## config.mk

```make
export PLATFORM = asap7
export DESIGN_NAME = lattice_result_collector
export DESIGN_NICKNAME = d
export VERILOG_FILES = /design/src/rtl/lattice_result_collector.sv
export SDC_FILE = /design/constraint.sdc
export NUM_CORES = 1
export LEC_CHECK = 0
export BUFFER_PORTS_ARGS = -buffer_cell BUFx3_ASAP7_75t_R
export CORE_AREA = 1.5 1.5 18.8 19
export CORNER = TC
export DETAILED_ROUTE_END_ITERATION = 16
export DIE_AREA = 0 0 20.3 20.5
export GPL_TIMING_DRIVEN = 0
export SYNTH_ARGS = -nofsm -noshare
export SYNTH_HDL_FRONTEND = slang
export SYNTH_SLANG_ARGS = --single-unit
```

## constraint.sdc

```tcl
# times in ps, capacitances in fF
create_clock -name clk -period 740 [get_ports clk]
set_input_delay 148 -clock clk [delete_from_list [all_inputs] [get_ports clk]]
set_output_delay 148 -clock clk [all_outputs]
set_load 3 [all_outputs]
```

## src/rtl/lattice_result_collector.sv

```systemverilog
// lattice_result_collector: tail-end receiver for the lattice core chain.
// Registers the per-core result stream, counts one report per core per round,
// pulses round_done/round_found at round end, and queues nonce-found reports
// in a small FIFO drained over a valid/ready handshake. Drops on a full FIFO
// raise a sticky overflow flag.
module lattice_result_collector #(
   parameter  int LOG2_NUM_CORES  = 1,
   parameter  int NONCE_W         = 32,
   parameter  int LOG2_FIFO_DEPTH = 2,
   localparam int IDX_W           = (LOG2_NUM_CORES > 0) ? LOG2_NUM_CORES : 1
) (
   input  logic               clk,
   input  logic               rst,
   input  logic               res_valid,
   input  logic               res_success,
   input  logic [IDX_W-1:0]   res_index,
   input  logic [NONCE_W-1:0] res_nonce,
   input  logic               clear,
   output logic               out_valid,
   input  logic               out_ready,
   output logic [IDX_W-1:0]   out_index,
   output logic [NONCE_W-1:0] out_nonce,
   output logic               round_done,
   output logic               round_found,
   output logic               overflow
);

   localparam int NUM_CORES = 1 << LOG2_NUM_CORES;
   localparam int DEPTH     = 1 << LOG2_FIFO_DEPTH;
   localparam int CNT_W     = LOG2_NUM_CORES + 1;
   localparam int PTR_W     = (LOG2_FIFO_DEPTH > 0) ? LOG2_FIFO_DEPTH : 1;
   localparam int OCC_W     = LOG2_FIFO_DEPTH + 1;
   localparam int ENTRY_W   = IDX_W + NONCE_W;

   typedef enum logic [1:0] {
      IDLE,
      COLLECT,
      DONE
   } state_e;

   // ---------------------------------------------------------------------
   // Capture stage
   // ---------------------------------------------------------------------
   logic               cap_valid_d,   cap_valid_q;
   logic               cap_success_d, cap_success_q;
   logic [IDX_W-1:0]   cap_index_d,   cap_index_q;
   logic [NONCE_W-1:0] cap_nonce_d,   cap_nonce_q;
   logic               cap_hit;

   // Next value of the capture registers; clear flushes a report in flight.
   always_comb begin
      cap_valid_d   = res_valid;
      cap_success_d = res_valid & res_success;
      cap_index_d   = res_index;
      cap_nonce_d   = res_nonce;
      if (clear) begin
         cap_valid_d   = 1'b0;
         cap_success_d = 1'b0;
         cap_index_d   = '0;
         cap_nonce_d   = '0;
      end
   end

   // Capture registers; every decision below works on this copy.
   // NOTE: sequential state uses non-blocking assignments only, so every
   // flop samples its _d value from before the edge regardless of block order.
   always_ff @(posedge clk or posedge rst) begin
      if (rst) begin
         cap_valid_q   <= 1'b0;
         cap_success_q <= 1'b0;
         cap_index_q   <= '0;
         cap_nonce_q   <= '0;
      end else begin
         cap_valid_q   <= cap_valid_d;
         cap_success_q <= cap_success_d;
         cap_index_q   <= cap_index_d;
         cap_nonce_q   <= cap_nonce_d;
      end
   end

   assign cap_hit = cap_valid_q & cap_success_q;

   // ---------------------------------------------------------------------
   // Round tracking FSM
   // ---------------------------------------------------------------------
   state_e           state_q;
   logic [CNT_W-1:0] count_q;
   logic             found_q;
   logic             round_done_q;
   logic             round_found_q;

   // Round FSM: counts reports, pulses round_done for the single DONE cycle.
   // A report seen in DONE opens the next round, so none is lost.
   always_ff @(posedge clk or posedge rst) begin
      if (rst) begin
         state_q       <= IDLE;
         count_q       <= '0;
         found_q       <= 1'b0;
         round_done_q  <= 1'b0;
         round_found_q <= 1'b0;
      end else if (clear) begin
         state_q       <= IDLE;
         count_q       <= '0;
         found_q       <= 1'b0;
         round_done_q  <= 1'b0;
         round_found_q <= 1'b0;
      end else begin
         round_done_q  <= 1'b0;
         round_found_q <= 1'b0;
         case (state_q)
            COLLECT: begin
               if (cap_valid_q) begin
                  found_q <= found_q | cap_hit;
                  if (count_q == CNT_W'(NUM_CORES - 1)) begin
                     state_q       <= DONE;
                     count_q       <= '0;
                     round_done_q  <= 1'b1;
                     round_found_q <= found_q | cap_hit;
                  end else begin
                     count_q <= count_q + CNT_W'(1);
                  end
               end
            end
            // IDLE and DONE both treat a report as the first of a new round;
            // found is always 0 in IDLE, so restarting it from cap_hit is
            // also the clear-on-exit-from-DONE rule.
            default: begin
               found_q <= cap_hit;
               if (cap_valid_q) begin
                  if (NUM_CORES == 1) begin
                     state_q       <= DONE;
                     count_q       <= '0;
                     round_done_q  <= 1'b1;
                     round_found_q <= cap_hit;
                  end else begin
                     state_q <= COLLECT;
                     count_q <= CNT_W'(1);
                  end
               end else begin
                  state_q <= IDLE;
                  count_q <= '0;
               end
            end
         endcase
      end
   end

   assign round_done  = round_done_q;
   assign round_found = round_found_q;

   // ---------------------------------------------------------------------
   // Success FIFO
   // ---------------------------------------------------------------------
   logic [ENTRY_W-1:0] mem_q [DEPTH];
   logic [PTR_W-1:0]   wr_ptr_d, wr_ptr_q;
   logic [PTR_W-1:0]   rd_ptr_d, rd_ptr_q;
   logic [OCC_W-1:0]   occ_d,    occ_q;
   logic               overflow_d, overflow_q;
   logic               full;
   logic               pop;
   logic               wr_en;
   logic [ENTRY_W-1:0] head;

   function automatic logic [PTR_W-1:0] ptr_inc(input logic [PTR_W-1:0] p);
      return (p == PTR_W'(DEPTH - 1)) ? '0 : p + PTR_W'(1);
   endfunction

   assign full  = (occ_q == OCC_W'(DEPTH));
   assign pop   = out_valid & out_ready;
   // A full FIFO still accepts a push when the head leaves in the same cycle.
   assign wr_en = cap_hit & (~full | pop) & ~clear;

   // FIFO pointer/occupancy/overflow next state; clear overrides push and pop.
   // NOTE: every variable gets a default at the top of the always_comb so no
   // path leaves it unassigned and no latch is inferred.
   always_comb begin
      wr_ptr_d   = wr_ptr_q;
      rd_ptr_d   = rd_ptr_q;
      occ_d      = occ_q;
      overflow_d = overflow_q;
      if (clear) begin
         wr_ptr_d   = '0;
         rd_ptr_d   = '0;
         occ_d      = '0;
         overflow_d = 1'b0;
      end else begin
         if (wr_en) wr_ptr_d = ptr_inc(wr_ptr_q);
         if (pop)   rd_ptr_d = ptr_inc(rd_ptr_q);
         case ({wr_en, pop})
            2'b10:   occ_d = occ_q + OCC_W'(1);
            2'b01:   occ_d = occ_q - OCC_W'(1);
            default: occ_d = occ_q;
         endcase
         if (cap_hit && full && !pop) overflow_d = 1'b1;
      end
   end

   // FIFO control registers.
   always_ff @(posedge clk or posedge rst) begin
      if (rst) begin
         wr_ptr_q   <= '0;
         rd_ptr_q   <= '0;
         occ_q      <= '0;
         overflow_q <= 1'b0;
      end else begin
         wr_ptr_q   <= wr_ptr_d;
         rd_ptr_q   <= rd_ptr_d;
         occ_q      <= occ_d;
         overflow_q <= overflow_d;
      end
   end

   // FIFO storage write.
   // NOTE: the storage array has no reset; occupancy alone decides which
   // entries are meaningful, so resetting the data would only cost flops.
   always_ff @(posedge clk) begin
      if (wr_en) mem_q[wr_ptr_q] <= {cap_index_q, cap_nonce_q};
   end

   // Head is read straight from storage: stable while not popped, no bypass.
   assign head      = mem_q[rd_ptr_q];
   assign out_valid = (occ_q != '0);
   assign out_index = head[ENTRY_W-1:NONCE_W];
   assign out_nonce = head[NONCE_W-1:0];
   assign overflow  = overflow_q;

endmodule

```

; Word-level counts from Yosys, hierarchy flattened
; Memories as Yosys holds them, arrays and structs flattened.
; Cells that the tools add are included.
[op_classes]
n_addsub = 5
eq_ne = 9
mux = 36
bitwise_logic = 9
reduce_logical = 9
[op_table]
columns = op, count
row1 = $mux W32, 1
row2 = $mux W2, 14
row3 = $mux W1, 19
row4 = $add A2 B1 Y2 const B, 3
row5 = $eq A2 B1 Y1 const B, 3
row6 = $eq A2 B2 Y1 const B, 3
row7 = $ne A3 B3 Y1 const B, 2
row8 = $pmux W3 S2, 1
row9 = $reduce_bool A2 Y1, 3
row10 = $reduce_bool A3 Y1, 2
row11 = $and A1 B1 Y1, 5
row12 = $add A3 B1 Y3 const B, 1
row13 = $eq A3 B3 Y1 const B, 1
row14 = $mux W3, 1
row15 = $sub A3 B1 Y3 const B, 1
row16 = $logic_and A1 B1 Y1, 2
row17 = $not A1 Y1, 2
row18 = $or A1 B1 Y1, 2
row19 = $reduce_and A2 Y1, 1
row20 = $logic_not A1 Y1, 1
[word_totals]
reg_bits = 50
mem_bits_rw = 132
in_bits = 39
wordCells = 82
memories = 1
[mem_list]
columns = memory, words, word_bits, read_ports, rd_ports_with_merged_regs, write_ports, line_no
row1 = mem_q, 4, 33, 1, 0, 1, 154  ; logic [ENTRY_W-1:0] mem_q [DEPTH];

; Longest topological paths before layout
[depth]
depth_word = 8
ltp_mapped = 8
mapped_depth_nobuf = 4

; Worst setup path after synthesis
; No wires, ideal clock.
[synth_timing]
path_kind = register to output
startpoint = register rd_ptr_q[0]
endpoint = output port out_nonce[22]
t_arrival_ps = 218.9
slack_ps = 373.1
path_stages_with_launch = 6
n_path_buf = 3
cell_sequence = DFFASRHQNx1 > BUFx2 > BUFx2 > BUFx2 > OA211x2 > AO21x1
[synth_via]
elab_chain_len = 1
[synth_lines]
columns = item, line_no
row1 = from (decl), 156  ; logic [PTR_W-1:0] rd_ptr_d, rd_ptr_q;
row2 = from (signal assigned), 207  ; rd_ptr_q <= rd_ptr_d;
row3 = $mem_v2 Z4 W33, -
row4 = to (decl), 22  ; output logic [NONCE_W-1:0] out_nonce,
; Every way passes these cells.

; Final worst setup path
[layout_timing]
startpoint = register rd_ptr_q[0]
endpoint = output port out_nonce[29]
; Same word-level chain as after synthesis.

==> results.rst <==
.. list-table::
   :header-rows: 1

   * - Metric
     - Value
   * - Outcome
     - complete, no violations
   * - TritonCTS clock tree
     - built
   * - Routed length on M2
     - 1100 um
   * - Post-synthesis async set-or-reset flop share
     - 27.5%
   * - # Post-CTS Setup Buffers
     - 0
   * - Area growth from synthesis to layout
     - 16.4%
   * - DIE AREA
     - 416 um2
   * - Measured slew at the worst slew-check pin
     - 122 ps
   * - Final non-filler cell area
     - 140 um2
   * - WL per Instance
     - about 2.4 um
   * - Wire length on M4
     - 150 um
   * - WHS
     - 51.1 ps
   * - Most common cell after layout, fill and taps aside
     - AOI21x1
   * - Standard-cell rows
     - 64
   * - Cell variety after synth
     - 29
   * - Fraction of final layout cells sized beyond drive strength 1
     - between 30% and 40%
   * - Post-route DRC violation count
     - 0
   * - Critical path capture point type
     - output port
   * - Final setup vio count
     - 0
   * - Post-synthesis instance area
     - 120 um2
   * - Final HPWL DP
     - 1860 um
   * - Filler cells
     - 1565
   * - Synthesis warning total
     - 1
   * - Final worst-path cycle share
     - 67.9%
   * - Ports
     - 76
   * - Number of max-slew violations in the final report
     - 0
   * - Root buf cell
     - BUFx4
   * - Dpl cell area
     - 133 um2
   * - Count of endpoints failing hold in the final timing report
     - 0
   * - Remaining max-slew budget at the tightest pin
     - 61.9%
   * - Cell accounting for the most synthesized area
     - DFFHQNx1
   * - Count of state elements after synthesis
     - 182
   * - Sequential cell area fraction in the yosys report
     - 47.7%
   * - Avg Inst Size Synth
     - between 0.1 and 0.15 um2
   * - Maxcap violations
     - 0
   * - Die height
     - 20.5 um
   * - Leading cell types in the layout, fill and taps excluded
     - 134 x AOI21x1, 132 x DFFHQNx1, 104 x AND3x1
   * - Count of hold-fix buffers inserted at cts
     - 0
   * - Routed length on M3
     - between 1000 and 1500 um
   * - Number of instances in the synthesized netlist
     - a little over 800
   * - Width of the chip
     - 20.3 um
   * - Initial cell density of the core
     - 40.3%
   * - Final core utilization
     - around 47%
   * - Skew-Pair Late Insertion Delay
     - 87 ps
   * - Startpoint type of the worst setup path
     - flip-flop
   * - Classification of the worst-slack hold path
     - flip-flop to flip-flop
   * - Filler-free cell count of the finished design
     - 1111
   * - Leakage power of the design
     - 0.136 uW
   * - Largest net degree at the start of global routing
     - 30
   * - Top_reg_cell synth
     - DFFHQNx1
   * - Leading post-synthesis cells by cell area
     - DFFHQNx1 32%, DFFASRHQNx1 16%, AOI21x1 13%
   * - Cts repair resizes
     - 0
   * - Number of nets in the layout
     - 1009
   * - Overflow left after global routing
     - 0
   * - Cts bufs inserted
     - 17
   * - # placed instances
     - 1079
   * - First-pass GRT wire length
     - 4020 um
   * - CP required
     - about 600 ps
   * - Initial DRT Pass Iterations
     - 4
   * - HP Start
     - mem_q[1][21]
   * - RSZ-0062 raised after global routing
     - no
   * - DR vias
     - a little under 8k
   * - Highest Clock Rate
     - between 1500 and 2000 MHz
   * - Critical Path Source
     - rd_ptr_q[0]
   * - DR vias/cell
     - 7.05
   * - Num Clock Sinks
     - 182
   * - Reg clk slew, reported paths
     - between 15 and 20 ps
   * - Number of global-route vias before repair
     - approximately 7.3k
   * - WL final
     - 2630 um
   * - Total inserted antenna cells
     - 0
   * - Count of input and output buffers
     - 73
   * - Placeable core area
     - 299 um2
   * - Clock tree skew after final layout
     - 6.25 ps
   * - Area share of the largest cell type after synthesis
     - 32.0%
   * - Post-detailed-route count of antenna-violating nets
     - 0
   * - Period minus WS final
     - 503 ps
   * - Critical path peak fanout
     - 10
   * - Setup TNS
     - 0 ps
   * - Level count of the clock H-tree
     - 4
   * - Max Root-Sink Buffers
     - 2
   * - Worst vdd ir
     - 1.57 mV
   * - Overall global routing resource usage
     - under 10%
   * - Data arrival time of the critical path
     - 355 ps
   * - Origin of the critical flop-to-flop path
     - occ_q[2]
   * - Starting DRC count in detailed routing
     - about 120
   * - Worst setup path category
     - flip-flop to output port
   * - Final weighted congestion of routability-driven global placement
     - 0.546
   * - Power density of the placed cells
     - 4900 nW/um2
[where the power goes]
group / switching [uW] / internal (uW)
clock: 122 / 159
sequential: 18.0 / 291
combinational: 46.8 / 49.2
total: 187 / 499
[metal layers]
metal  up-vias  global-route usage [%]  part of all wire (%)
M1        3055                       -                     -
M2        4422                    18.0                    42
M3         295                    16.0                    50
M4          65                    1.95                   5.7
M5           0                    2.04                   2.8
M6           0                       0                     0
M7           -                       0                     0
[final timing paths]
kind                            cells after the start  slack (ps)         endpoint
worst max register to register                      8         468     mem_q[1][29]
worst min-delay path                                1          51     mem_q[1][21]
worst min register to register                      1          51     mem_q[1][21]
worst max-delay path                                6         237    out_nonce[29]
min in group asynchronous                           2          83  cap_nonce_q[26]
max in group asynchronous                           3         568   cap_nonce_q[5]
[final cells by class]
class / instances / area (um2) / share of cell area [%]
plain buffers: 72 / 6.95 / 4.97
clock buffers: 23 / 5.26 / 3.76
clock inverters: 9 / 1.82 / 1.30
inverters: 46 / 2.04 / 1.46
multi-input cells: 527 / 53.9 / 38.5
flip-flops and latches: 182 / 57.4 / 41.0
well taps: 128 / 3.73 / 2.67
tie cells: 50 / 2.19 / 1.56
repair buffers: 74 / 6.71 / 4.79
[cell usage after synthesis (2+ instances only)]
cell type	instances
NAND2x1	37
OAI21x1	38
BUFx3	10
NOR3x1	3
BUFx2	47
AO21x1	36
OA211x2	39
OA21x2	35
OR4x1	2
OR2x2	37
NOR2x1	6
AND2x2	40
NAND2x2	4
AND4x1	2
DFFASRHQNx1	50
DFFHQNx1	132
BUFx6f	6
BUFx12f	5
AOI211x1	2
INVx1	45
BUFx4f	4
OR3x1	3
XNOR2x2	3
AND3x1	104
AOI21x1	134
[worst max-delay path, stage by stage (launching register included)]
cell and delay (ps):
DFFASRHQNx1 56, BUFx2 35, BUFx2 45, BUFx2 44, OA211x2 38, AO21x1 25, BUFx3 22
[logic make-up after synthesis]
kind of cell	after synthesis	synth area share (%)
and+or+nand+nor	239	17.8
xor gates and xnor gates	3	0.400
AOI/OAI and AO/OA	285	26.5
DFF	182	47.7
buffers and inverters	118	7.46
other	1	0.0363
[per-stage QoR]
stage / worst slack, ps / total power, uW
2_1_floorplan: 373 / 380
3_3_place_gp: 329 / 415
3_5_place_dp: 329 / 416
4_1_cts: 234 / 691
5_1_grt: 225 / 704
6_report: 237 / 686
[registers in the layout, indices dropped and copies added, names as in the netlist]
register	flops
occ_q	3
state_q	2
wr_ptr_q	2
round_done	1
count_q	2
found_q	1
cap_success_q	1
cap_valid_q	1
overflow	1
mem_q	132
cap_index_q	1
cap_nonce_q	32
round_found	1
rd_ptr_q	2
(Power assumes the default switching activity.)
